**config.mk**
```make
export PLATFORM = asap7
export DESIGN_NAME = fetch_prefetch_unit
export DESIGN_NICKNAME = d
export VERILOG_FILES = /design/src/rtl/fetch_prefetch_unit.sv
export SDC_FILE = /design/constraint.sdc
export NUM_CORES = 1
export LEC_CHECK = 0
export BUFFER_PORTS_ARGS = -buffer_cell BUFx2_ASAP7_75t_R
export CORE_ASPECT_RATIO = 0.5
export CORE_MARGIN = 0.75
export CORE_UTILIZATION = 55
export CORNER = BC
export CTS_BUF_LIST = BUFx2_ASAP7_75t_R
export DETAILED_ROUTE_END_ITERATION = 16
export PLACE_DENSITY = 0.79
export SLEW_MARGIN = 20
export SYNTH_ARGS = -nofsm -noshare
export SYNTH_HDL_FRONTEND = slang
export SYNTH_SLANG_ARGS = --single-unit
```
**constraint.sdc**
```tcl
# times in ps, capacitances in fF
create_clock -name clk -period 260 [get_ports clk]
set_clock_uncertainty 10 [all_clocks]
set_input_delay 13 -clock clk [delete_from_list [all_inputs] [get_ports clk]]
set_output_delay 13 -clock clk [all_outputs]
set_load 2 [all_outputs]
```
**src/rtl/fetch_prefetch_unit.sv**
```systemverilog
// rtl/fetch_prefetch_unit.sv - instruction fetch stage with prefetch FIFO
// Drives a 1-cycle-latency instruction memory and buffers returned words with their PCs.
module fetch_prefetch_unit #(
  parameter int                ADDR_W   = 10,
  parameter int                DEPTH    = 4,
  parameter logic [ADDR_W-1:0] RESET_PC = '0
) (
  input  logic                     clk,
  input  logic                     rst,
  output logic [ADDR_W-1:0]        imem_addr,
  output logic                     imem_rden,
  input  logic [31:0]              imem_q,
  input  logic                     redirect_valid,
  input  logic [ADDR_W-1:0]        redirect_pc,
  output logic                     out_valid,
  input  logic                     out_ready,
  output logic [31:0]              out_instr,
  output logic [ADDR_W-1:0]        out_pc,
  output logic [$clog2(DEPTH):0]   fifo_count
);

  localparam int          PW  = $clog2(DEPTH);
  localparam int          CW  = PW + 1;
  localparam logic [31:0] NOP = 32'h0000_0013;

  logic [ADDR_W-1:0] fetch_pc;
  logic [ADDR_W-1:0] req_pc;
  logic              inflight;
  logic              kill;

  logic [31:0]       instr_mem [DEPTH];
  logic [ADDR_W-1:0] pc_mem    [DEPTH];
  logic [PW-1:0]     wr_ptr;
  logic [PW-1:0]     rd_ptr;
  logic [CW-1:0]     count;

  logic              pop;
  logic              push;
  logic              issue;
  logic [CW:0]       credit_need;

  assign out_valid  = (count != '0);
  assign pop        = out_valid & out_ready;
  assign push       = inflight & ~kill;
  assign fifo_count = count;

  // Occupancy after this cycle's pop, counting the word still in flight as already taken.
  assign credit_need = {1'b0, count} + {{CW{1'b0}}, inflight} - {{CW{1'b0}}, pop};
  assign issue       = ~rst & ~redirect_valid & (credit_need < (CW+1)'(DEPTH));

  assign imem_rden = issue;
  assign imem_addr = fetch_pc;

  assign out_instr = out_valid ? instr_mem[rd_ptr] : NOP;
  assign out_pc    = out_valid ? pc_mem[rd_ptr]    : '0;

  always_ff @(posedge clk or posedge rst) begin
    if (rst) begin
      fetch_pc <= RESET_PC;
      req_pc   <= '0;
      inflight <= 1'b0;
      kill     <= 1'b0;
      wr_ptr   <= '0;
      rd_ptr   <= '0;
      count    <= '0;
    end else begin
      inflight <= issue;
      if (issue) begin
        fetch_pc <= fetch_pc + ADDR_W'(1);
        req_pc   <= fetch_pc;
      end
      // Redirect flushes the queue; any pop accepted this cycle is absorbed by the flush.
      if (redirect_valid) begin
        fetch_pc <= redirect_pc;
        kill     <= inflight;
        wr_ptr   <= '0;
        rd_ptr   <= '0;
        count    <= '0;
      end else begin
        kill <= 1'b0;
        if (push) wr_ptr <= wr_ptr + PW'(1);
        if (pop)  rd_ptr <= rd_ptr + PW'(1);
        count <= count + CW'(push) - CW'(pop);
      end
    end
  end

  always_ff @(posedge clk) begin
    if (push && !redirect_valid) begin
      instr_mem[wr_ptr] <= imem_q;
      pc_mem[wr_ptr]    <= req_pc;
    end
  end

  always_ff @(posedge clk) begin
    if (!rst) begin
      assert (redirect_valid || !(push && !pop && count == CW'(DEPTH)));
    end
  end

endmodule

```
# [After elaboration in Yosys (flattened, before gate mapping)]
# Memory sizes are Yosys's and may differ from the RTL's.
# Cells that the tools add are included.
[op_classes] addsub=7 order_cmp=1 n_mux=12 bitwise_logic=7 n_reduce_logical=6
[ops] op="32-bit two-way mux" n=1
[ops] op="10-bit two-way mux" n=3
[ops] op="10-bit by 1-bit adder with 10-bit output (second input constant)" n=1
[ops] op="2-bit two-way mux" n=4
[ops] op="2-bit nonzero test" n=3
[ops] op="2-bit by 1-bit adder with 2-bit output (second input constant)" n=2
[ops] op="3-bit by 1-bit adder with 4-bit output" n=1
[ops] op="1-bit bitwise AND" n=4
[ops] op="4-bit by 3-bit less-than comparator with 1-bit output (second input constant)" n=1
[ops] op="4-bit by 1-bit subtractor with 4-bit output" n=1
[ops] op="3-bit by 1-bit adder with 3-bit output" n=1
[ops] op="1-bit two-way mux" n=3
[ops] op="3-bit two-way mux" n=1
[ops] op="1-bit NOT" n=3
[ops] op="3-bit nonzero test" n=1
[ops] op="3-bit by 1-bit subtractor with 3-bit output" n=1
[ops] op="1-bit logical AND" n=1
[ops] op="1-bit zero test" n=1
[word_totals] ff_bits=29 ramBits=168 input_bits=46 out_inout_bits=57 wordCells=42 n_memories=2
[mem_list] memory="instr_mem" depth=4 width=32 rd=1 rd_clocked_by_memory_dff=0 wr=1 line="31" rtl="logic [31:0] instr_mem [DEPTH];"
[mem_list] memory="pc_mem" depth=4 width=10 rd=1 rd_clocked_by_memory_dff=0 wr=1 line="32" rtl="logic [ADDR_W-1:0] pc_mem [DEPTH];"

# [Longest topological paths before layout]
# Gate-level depths: netlist of the first run.
[logic_depth] ltp_word=7 mapped_depth=9 ltp_nobuf=9

# [Least setup slack after synthesis of the first run]
# OpenSTA, ideal clock, no wires.
[synth_path] kind="register -> register" from="register count[1] (netlist: fifo_count[1])" to="register count[2] (netlist: fifo_count[2])" arrival_time_ps=232.3 required_ps=235.4 setup_slack_ps=3.1 path_stages_with_launch=10 period_less_slack_ps=256.9 path_cell_list="DFFASRHQNx1 AND3x1 INVx1 NAND2x1 XNOR2x2 NAND2x1 FAx1 XNOR2x2 XNOR2x2 AND2x2"
[synth_via] elab_chain_len=4 elab_cells_between_ends=5
[synth_rtl] element="from (decl)" line="35" rtl="logic [CW-1:0] count;"
[synth_rtl] element="from (signal assigned)" line="83" rtl="count <= count + CW'(push) - CW'(pop);"
[synth_rtl] element="branches (longest 2 deep; another with 3-bit by 1-bit adder with 3-bit output)"
[synth_rtl] element="3-bit by 1-bit subtractor with 3-bit output *" line="83"
[synth_rtl] element="3-bit two-way mux *" line="73" rtl="if (redirect_valid) begin"
# Every way passes the cells marked *.
# A chain may end at the register's enable or synchronous reset.

# [Worst setup path after layout of the first run]
[layout_path] from="register count[2] (netlist: fifo_count[2])" to="output port out_pc[0]"
[layout_via] elab_chain_len=2
[layout_rtl] element="3-bit nonzero test" line="42" rtl="assign out_valid = (count != '0);"
[layout_rtl] element="10-bit two-way mux" line="55" rtl="assign out_pc = out_valid ? pc_mem[rd_ptr] : '0;"
[layout_rtl] element="to (decl)" line="18" rtl="output logic [ADDR_W-1:0] out_pc,"
# Every way passes these cells.

==> flow_metrics.env, run 1 <==
export IMPL_dp_hpwl_mm=1.63
export IMPL_place_inst=1192
export IMPL_worstSetupEndpointType="output port"
export IMPL_fin_cells=1488
export IMPL_r2r_cells=9
export IMPL_synth_top_cells_by_area="DFFHQNx1, AO21x1, DFFASRHQNx1, OA211x2, NAND2x1"
export IMPL_relSlewSlack=0.405
export IMPL_htree_levels=4
export IMPL_yosys_area_top_type_share=0.367
export IMPL_hold_violations=0
export IMPL_arrival_ps=240
export IMPL_yosysTopAreaCell="DFFHQNx1"
export IMPL_rsz0062_at_grt="true"
export IMPL_grt_pass1_wl_mm=4.75
export IMPL_worst_pin_slew_ps=191
export IMPL_outcome="complete, but fails checks"
export IMPL_netlist_top_cells_count="DFFHQNx1, AO21x1, INVx1, NAND2x1, AND2x2"
export IMPL_drive_above_1_share=0.499
export IMPL_leakagePower_nw=109
export IMPL_timing_rr_start="fifo_count[2]"
export IMPL_ys_ff_latch=197
export IMPL_numCtsBuffers=17
export IMPL_io_pins=103
export IMPL_yosys_warnings=1
export IMPL_grt_max_degree=53
export IMPL_ant_nets=0
export IMPL_min_delay_path_class="in -> reg"
export IMPL_die_h_um=12.5
export IMPL_core_um2=238
export IMPL_ff2ff_setup_slack_ps=11
export IMPL_grt_use_total=0.125
export IMPL_peakVddDrop_mv=12.2
export IMPL_viasPerCell=7.18
export IMPL_die_w_um=23.5
export IMPL_gr_total_overflow=0
export IMPL_yosysSeqAreaShare=0.449
export IMPL_worstHoldStart="redirect_pc[2]"
export IMPL_die_area_um2=295
export IMPL_clockBufferDepth=2
export IMPL_first_iter_violations=252
export IMPL_violations="negative setup slack"
export IMPL_p_per_area_nw_per_um2=26800
export IMPL_cp_start_kind="flop"
export IMPL_initial_core_util=0.562
export IMPL_cp_max_fo=41
export IMPL_setup_slack_ps=-3.23
export IMPL_required_ps=237
export IMPL_portBuffers=102
export IMPL_wl_per_cell_um=2.05
export IMPL_dp_slack_ps=14.9
export IMPL_vias=10700
export IMPL_period_share=1.01
export IMPL_ys_types=29
export IMPL_gp_congestion=0.536
export IMPL_period_minus_slack_ps=263
export IMPL_syn_area_um2=134
export IMPL_worst_hold_path_num_cells=7
export IMPL_fmax_mhz=3800
export IMPL_nets=1442
export IMPL_drt_first_pass_iters=4
export IMPL_rows=40
export IMPL_diodes=0
export IMPL_synthCells=1032
export IMPL_cts_sinks=197
export IMPL_avgSynthCellArea_um2=0.130
export IMPL_grt_pass1_vias=10000
export IMPL_r2r_end="fifo_count[2]"
export IMPL_cts_root_buf="BUFx2"
export IMPL_synth_flop_cell="DFFHQNx1"
export IMPL_yosysMostFrequentCell="DFFHQNx1"
export IMPL_post_route_drc_count=0
export IMPL_setup_viol=11
export IMPL_cts_clk_slew_worst_paths_ps=36
export IMPL_wl_mm=3.05
export IMPL_fillCellCount=1119
export IMPL_clkLatencyLatePin_ps=67
export IMPL_synthArstFlopShare=0.147
export IMPL_cts_tree="done"
export IMPL_maxCapViolCount=0
export IMPL_syn2layout_area_growth_pct=24.6
export IMPL_criticalPathCategory="reg -> out"
export IMPL_final_max_slew_violation_count=0
export IMPL_whs_endpoint="imem_addr[2]"
sequential cells by signal, indices dropped and copies added, names as in the netlist, 2 cells and up:
name and count:
wr_ptr 2, instr_mem 128, req_pc 10, pc_mem 40
fifo_count 3, imem_addr 10, rd_ptr 2
worst max path at each step:
stage,slack (ps),from,cells past startpoint,end
6_report,-3,fifo_count[2],5,out_pc[0]
4_1_cts,0.3,rd_ptr[0],6,out_instr[0]
3_5_place_dp,15,fifo_count[2],9,fifo_count[2]
2_1_floorplan,3,fifo_count[1],9,fifo_count[2]
3_3_place_gp,20,fifo_count[2],9,fifo_count[2]
5_1_grt,-13,rd_ptr[0],6,out_instr[12]
per-stage QoR:
step           instance area (um2)  TNS, ps  power, mW  hold WS [ps]  utilization
5_1_grt                        167     -373       4.60         0.711        0.700
3_3_place_gp                   142        0       3.62          21.5        0.598
6_report                       167    -17.2       4.47          7.77        0.700
4_1_cts                        165        0       4.38         0.754        0.693
3_5_place_dp                   142        0       3.64          22.0        0.598
2_1_floorplan                  135        0       3.27          6.58            -
final cells by class:
| type | instances | area, um2 | share of cell area |
|---|---|---|---|
| Multi-Input combinational cell | 648 | 64.3 | 0.386 |
| Sequential cell | 197 | 60.0 | 0.360 |
| Timing Repair Buffer | 391 | 31.5 | 0.189 |
| Inverter | 110 | 4.86 | 0.0291 |
| Tap cell | 80 | 2.33 | 0.0140 |
| Tie cell | 29 | 1.27 | 0.00762 |
| Clock buffer | 17 | 1.24 | 0.00744 |
| Clock inverter | 15 | 1.09 | 0.00657 |
| Timing Repair inverter | 1 | 0.0437 | 0.000263 |
metal layers:
metal / global-route usage / wire length (um)
M7: 0 / 0
M6: 0 / 0
M5: 0.0321 / 100
M4: 0.0255 / 321
M3: 0.268 / 1530
M2: 0.284 / 1100
placed cells by master, fill, tap and decap left out, types with 12 or more instances in the layout:
master	Yosys	layout
AND2x2	104	104
AO21x1	138	138
AOI21x1	31	31
BUFx2	75	354
BUFx3	0	37
DFFASRHQNx1	29	29
DFFHQNx1	168	168
INVx1	109	110
NAND2x1	106	94
NAND2x2	0	12
NOR2x1	71	71
OA211x2	84	84
OA21x2	60	60
OR3x1	13	12
TIEHIx1	1	29
critical path: stages (launching register included):
cell         delay [ps]
DFFASRHQNx1          49
AND3x2               28
INVx1                13
BUFx10               23
OA21x2               26
BUFx2                16
logic make-up after synthesis:
family / count (synthesis) / share of synthesized area
AO/OA/AOI/OAI: 328 / 0.256
XOR/XNOR: 7 / 0.00840
adder cells (fa/ha/maj): 1 / 0.00153
buffers and inverters: 186 / 0.0781
flip-flops: 197 / 0.449
other: 1 / 0.000327
AND/OR/NAND/NOR: 312 / 0.207
power breakdown:
| group | internal (mW) | leakage, nW | switching [mW] | total, mW |
|---|---|---|---|---|
| clock network | 0.121 | 1.47 | 0.408 | 0.530 |
| logic | 1.19 | 78.4 | 0.916 | 2.10 |
| registers | 1.61 | 28.7 | 0.220 | 1.83 |
| total | 2.92 | 109 | 1.54 | 4.47 |
timing repair:
action | in CTS | in global routing
gates cloned | 5 | 3
pin swaps | 3 | 3
setup buffers | 2 | 5
endpoints found under the setup margin | 44 | 43
gates resized for setup | 17 | 26
endpoints found under the hold margin | 186 | 3
hold buffers | 247 | 2
No activity file was read; power rests on OpenSTA's default activity.
==> inputs of run 2 (changes only) <==
CORE_UTILIZATION = 59   (was 55)
PLACE_DENSITY = 0.8   (was 0.79)
clock period = 330 ps   (was 260 ps; I/O delays follow)
==> run 2 against run 1 <==
The flow now finishes without violations. First-iteration DRC count down 37%. Flip-flop and latch count unchanged. Hold slack worse by 3.5 ps. Core utilization rose by 2.7 points. Global-route usage rose by 0.076 points. Non-clock buffer count down 29. Final cell count shrank 2.2%. Cell area fell by 2.2%. Die area down 6.2%. Sequential share of layout area increased by 0.79 points. Register-to-register slack better by 58 ps. Clock power down 12%. Critical path type unchanged. Largest power group unchanged.
==> flow_metrics.env, run 2 (same netlist as run 1, synthesis figures left out) <==
export IMPL_outcome="completed"
export IMPL_die_w_um=22.8
export IMPL_grt_busiest_layer="M2"
export IMPL_cts_root_buf="BUFx2"
export IMPL_htree_levels=4
export IMPL_numCtsBuffers=17
export IMPL_leakagePower_nw=102
export IMPL_die_h_um=12.1
export IMPL_syn2layout_area_growth_pct=21.9
export IMPL_final_common_cell="BUFx2"
export IMPL_place_inst=1181
export IMPL_first_iter_violations=160
export IMPL_finalSetupTns_ps=0
export IMPL_use_m3=0.263
export IMPL_timing_rr_start="fifo_count[1]"
export IMPL_crit_path_max_incr_delay_ps=54
export IMPL_cts_clk_slew_worst_paths_ps=40
export IMPL_hold_violations=0
export IMPL_r2r_cells=9
export IMPL_relSlewSlack=0.380
export IMPL_cts_resized=0
export IMPL_portBuffers=102
export IMPL_required_ps=304
export IMPL_ant_nets=0
export IMPL_grt_pass1_wl_mm=4.55
export IMPL_dp_hpwl_mm=1.59
export IMPL_cts_tree="done"
export IMPL_die_area_um2=277
export IMPL_vias=10400
export IMPL_diodes=0
export IMPL_initial_core_util=0.597
export IMPL_worst_pin_slew_ps=198
export IMPL_slowest_stage="DFFASRHQNx1"
export IMPL_whs_endpoint="instr_mem[0][17]"
export IMPL_post_route_drc_count=0
export IMPL_nets=1412
export IMPL_rows=39
export IMPL_top_regs="instr_mem x128, pc_mem x40"
export IMPL_gp_congestion=0.553
export IMPL_gr_total_overflow=0
export IMPL_grt_pass1_vias=9839
export IMPL_r2r_end="fifo_count[2]"
export IMPL_crit_chain="BUFx24, NAND2x1, OA211x2, OA21x2, BUFx2"
export IMPL_largest_reg_flops=128
export IMPL_layout_common_cells="BUFx2, DFFHQNx1, AO21x1, INVx1, NAND2x1"
export IMPL_period_share=0.999
export IMPL_m4_usage=0.0356
export IMPL_peakVddDrop_mv=9.60
export IMPL_clockBufferDepth=2
export IMPL_fin_cells=1456
export IMPL_viasPerCell=7.16
export IMPL_min_delay_path_class="in -> reg"
export IMPL_regMostFlops="instr_mem"
export IMPL_clkLatencyLatePin_ps=68
export IMPL_core_um2=224
export IMPL_arrival_ps=303
export IMPL_io_pins=103
export IMPL_timing_hold_ws_ps=4.26
export IMPL_final_max_slew_violation_count=0
export IMPL_wl_per_cell_um=1.93
export IMPL_cp_max_fo=169
export IMPL_rsz0062_at_grt="false"
export IMPL_cts_sinks=197
export IMPL_grt_max_degree=170
export IMPL_cp_num_buf_inv=2
export IMPL_grt_use_total=0.126
export IMPL_grt_use_m2=0.292
export IMPL_crit_family="flip-flops"
export IMPL_wl_mm=2.81
export IMPL_fmax_mhz=3030
export IMPL_final_area_um2=163
export IMPL_setup_viol=0
export IMPL_worst_hold_path_num_cells=6
export IMPL_ff2ff_setup_slack_ps=69
export IMPL_worstSetupEndpointType="output port"
export IMPL_period_minus_slack_ps=330
export IMPL_drive_above_1_share=0.479
export IMPL_cp_start_kind="flop"
export IMPL_criticalPathCategory="reg -> out"
export IMPL_p_per_area_nw_per_um2=20900
export IMPL_fillCellCount=1061
export IMPL_drt_first_pass_iters=4
export IMPL_worstHoldStart="imem_q[17]"
export IMPL_post_dp_cell_area_um2=142
export IMPL_maxCapViolCount=0
## run 2: cell count changes in the layout (fill, tap and decap cells not counted), moves of 2 or more
cell	previous run	this run
BUFx10	2	0
BUFx16f	4	0
BUFx2	354	362
BUFx3	37	10
BUFx8	3	0
CKINVDCx5p33	0	4
INVx2	7	2
NAND2x1	94	106
NAND2x2	12	0
## run 2: worst reg2reg max path, delay by kind of cell, from the launching register on
family        cells  stage delay, ps
xor+xnor          3              76
fa+ha+maj         1              16
buf+inv           1              12
flops             1              60
simple gates      4              78
## run 2: layer usage
layer / vias to the layer above / routed length [um]
M2: 5642 / 1030
M7: - / 0
M5: 0 / 71
M4: 105 / 278
M3: 629 / 1430
M6: 0 / 0
M1: 4045 / -
## run 2: cell type report
cell class | instances | area, um2 | area share
multi-input combinational | 648 | 63.5 | 0.390
sequential | 197 | 60.0 | 0.368
timing repair buffer | 362 | 27.3 | 0.168
inverter | 110 | 4.83 | 0.0296
clock inverter | 15 | 2.51 | 0.0154
tap | 78 | 2.27 | 0.0140
tie | 29 | 1.27 | 0.00778
clock buffer | 17 | 1.24 | 0.00760
## run 2: worst max-delay path by stage
stage	from	endpoint	slack, ps	depth (start not counted)
after global routing	rd_ptr[0]	out_pc[3]	21	5
after global placement	fifo_count[1]	fifo_count[2]	76	9
final	rd_ptr[0]	out_pc[3]	0.4	5
after detailed placement	fifo_count[1]	fifo_count[2]	73	9
after floorplan	fifo_count[1]	fifo_count[2]	73	9
after CTS	rd_ptr[1]	out_instr[1]	34	5
## run 2: where the power goes
| part | internal, mW | switching, mW |
|---|---|---|
| combinational | 0.831 | 0.666 |
| sequential | 1.27 | 0.172 |
| clock | 0.112 | 0.354 |
## run 2: timing repair
item	4_1_cts	5_1_grt
hold buffers	239	4
setup endpoints to repair	0	0
setup buffers	0	0
endpoints found under the hold margin	186	4
## run 2: per-stage QoR
| stage | utilization | power [mW] | setup slack (ps) |
|---|---|---|---|
| 6_report | 0.727 | 3.41 | 0.385 |
| 5_1_grt | 0.727 | 3.51 | 20.9 |
| 4_1_cts | 0.726 | 3.39 | 34.4 |
| 3_5_place_dp | 0.632 | 2.85 | 72.5 |
| 3_3_place_gp | 0.632 | 2.84 | 76.4 |
| 2_1_floorplan | - | 2.58 | 73.1 |
==> inputs of run 3 (changes only) <==
PLACE_DENSITY = 0.81   (was 0.8)
==> run 3 against run 2 <==
Total power decreased by 2.1%. Setup slack improved by 33 ps. Die area unchanged. Combinational power about the same. Critical path depth unchanged. Critical path type unchanged. Critical endpoint is now out_instr[12]. Largest cell class unchanged. Highest routed layer unchanged.
==> flow_metrics.env, run 3 (same netlist as run 1, synthesis figures left out) <==
export IMPL_setup_viol=0
export IMPL_p_per_area_nw_per_um2=20900
export IMPL_io_pins=103
export IMPL_core_um2=224
export IMPL_rows=39
export IMPL_dp_hpwl_mm=1.59
export IMPL_nets=1394
export IMPL_critPathCapture="out_instr[12]"
export IMPL_layout_common_cells="BUFx2, DFFHQNx1, AO21x1, INVx1, NAND2x1"
export IMPL_initial_core_util=0.597
export IMPL_ant_nets=0
export IMPL_postLayoutCoreUtil=0.714
export IMPL_cts_sinks=197
export IMPL_first_iter_violations=226
export IMPL_outcome="completed"
export IMPL_worstSetupEndpointType="output port"
export IMPL_post_route_drc_count=0
export IMPL_period_share=0.897
export IMPL_crit_start="rd_ptr[0]"
export IMPL_wl_per_cell_um=1.93
export IMPL_largest_reg_flops=128
export IMPL_maxCapViolCount=0
export IMPL_gp_congestion=0.529
export IMPL_leakagePower_nw=100
export IMPL_portBuffers=102
export IMPL_wl_mm=2.77
export IMPL_cp_max_fo=128
export IMPL_die_w_um=22.8
export IMPL_arrival_ps=270
export IMPL_dp_slack_ps=70.7
export IMPL_final_area_um2=160
export IMPL_postCtsSetupBuffers=0
export IMPL_top_regs="instr_mem x128, pc_mem x40"
export IMPL_fin_total_pwr_mw=3.33
export IMPL_hold_violations=0
export IMPL_grt_max_degree=129
export IMPL_period_minus_slack_ps=296
export IMPL_setup_slack_ps=33.8
export IMPL_criticalPathCategory="reg -> out"
export IMPL_grt_use_total=0.123
export IMPL_finalSetupTns_ps=0
export IMPL_fmax_mhz=3380
export IMPL_timing_hold_ws_ps=4.68
export IMPL_timing_rr_start="fifo_count[0]"
export IMPL_vias=10200
export IMPL_regMostFlops="instr_mem"
export IMPL_rsz0062_at_grt="false"
export IMPL_diodes=0
export IMPL_grt_pass1_vias=9795
export IMPL_clkLatencyLatePin_ps=66
export IMPL_numCtsBuffers=17
export IMPL_final_common_cell="BUFx2"
export IMPL_cts_clk_slew_worst_paths_ps=35
export IMPL_fin_cells=1436
export IMPL_cts_tree="done"
export IMPL_crit_path_max_incr_delay_ps=56
export IMPL_syn2layout_area_growth_pct=19.6
export IMPL_crit_chain="BUFx24, NAND2x1, OA211x2, OA21x2, BUFx2"
export IMPL_gr_total_overflow=0
export IMPL_slowest_stage="DFFASRHQNx1"
export IMPL_die_area_um2=277
export IMPL_final_max_slew_violation_count=0
export IMPL_r2r_cells=8
export IMPL_r2r_end="imem_addr[1]"
export IMPL_die_h_um=12.1
export IMPL_cts_root_buf="BUFx2"
export IMPL_viasPerCell=7.13
export IMPL_ff2ff_setup_slack_ps=64
export IMPL_post_dp_cell_area_um2=141
export IMPL_cp_start_kind="flop"
export IMPL_peakVddDrop_mv=9.69
export IMPL_relSlewSlack=0.417
export IMPL_clockBufferDepth=2
export IMPL_grt_pass1_wl_mm=4.47
export IMPL_drive_above_1_share=0.471
export IMPL_drt_first_pass_iters=4
export IMPL_required_ps=304
export IMPL_place_inst=1179
export IMPL_htree_levels=4
export IMPL_worst_pin_slew_ps=187
export IMPL_min_delay_path_class="in -> reg"
export IMPL_fillCellCount=1110
## run 3: cell count changes in the layout (fill, tap and decap cells not counted)
cell	before	now
BUFx2	362	349
BUFx6f	6	2
CKINVDCx5p33	4	0
INVx2	2	6
BUFx3	10	12
INVx4	4	2
CKINVDCx6p67	1	0
INVx3	2	1
INVx5	2	1
## run 3: where the power goes
part / internal (mW) / switching [mW] / leakage, nW
combinational: 0.821 / 0.659 / 70.4
clock: 0.0986 / 0.309 / 1.39
sequential: 1.27 / 0.176 / 28.7
## run 3: area by class of cell
type	instances	area (um2)	share of cell area
inverter	110	4.83	0.0302
tap	78	2.27	0.0142
multi-input combinational	648	63.5	0.397
tie	29	1.27	0.00793
timing repair buffer	344	25.8	0.161
sequential	197	60.0	0.375
clock buffer	20	1.46	0.00912
clock inverter	10	0.758	0.00474
## run 3: how the worst min path moves through the flow
stage,startpoint,end,slack [ps],cells after the start
final,imem_q[3],instr_mem[0][3],5,6
after global routing,imem_q[13],instr_mem[0][13],0.3,6
after CTS,imem_q[23],instr_mem[2][23],0.01,6
after detailed placement,redirect_pc[1],imem_addr[1],25,2
after global placement,redirect_pc[1],imem_addr[1],25,2
after floorplan,imem_q[10],instr_mem[0][10],10,1
## run 3: worst max-delay path: cells and delay by family, from the launching register on
family                 cells  cell delay (ps)
flip-flops                 1               56
buffers and inverters      2               49
AO/OA/AOI/OAI              2               39
AND/OR/NAND/NOR            1               26
## run 3: routing by layer
metal  track usage  vias to the layer above  wire length, um
M3           0.254                      630             1410
M2           0.288                     5468             1020
M7               0                        -                0
M4          0.0282                      127              269
M5          0.0288                        0               71
M1               -                     4007                -
M6               0                        0                0
## run 3: repair_timing
item                                   CTS  global route
endpoints found under the hold margin  183            18
gates resized for setup                  0             0
hold buffers                           208            19
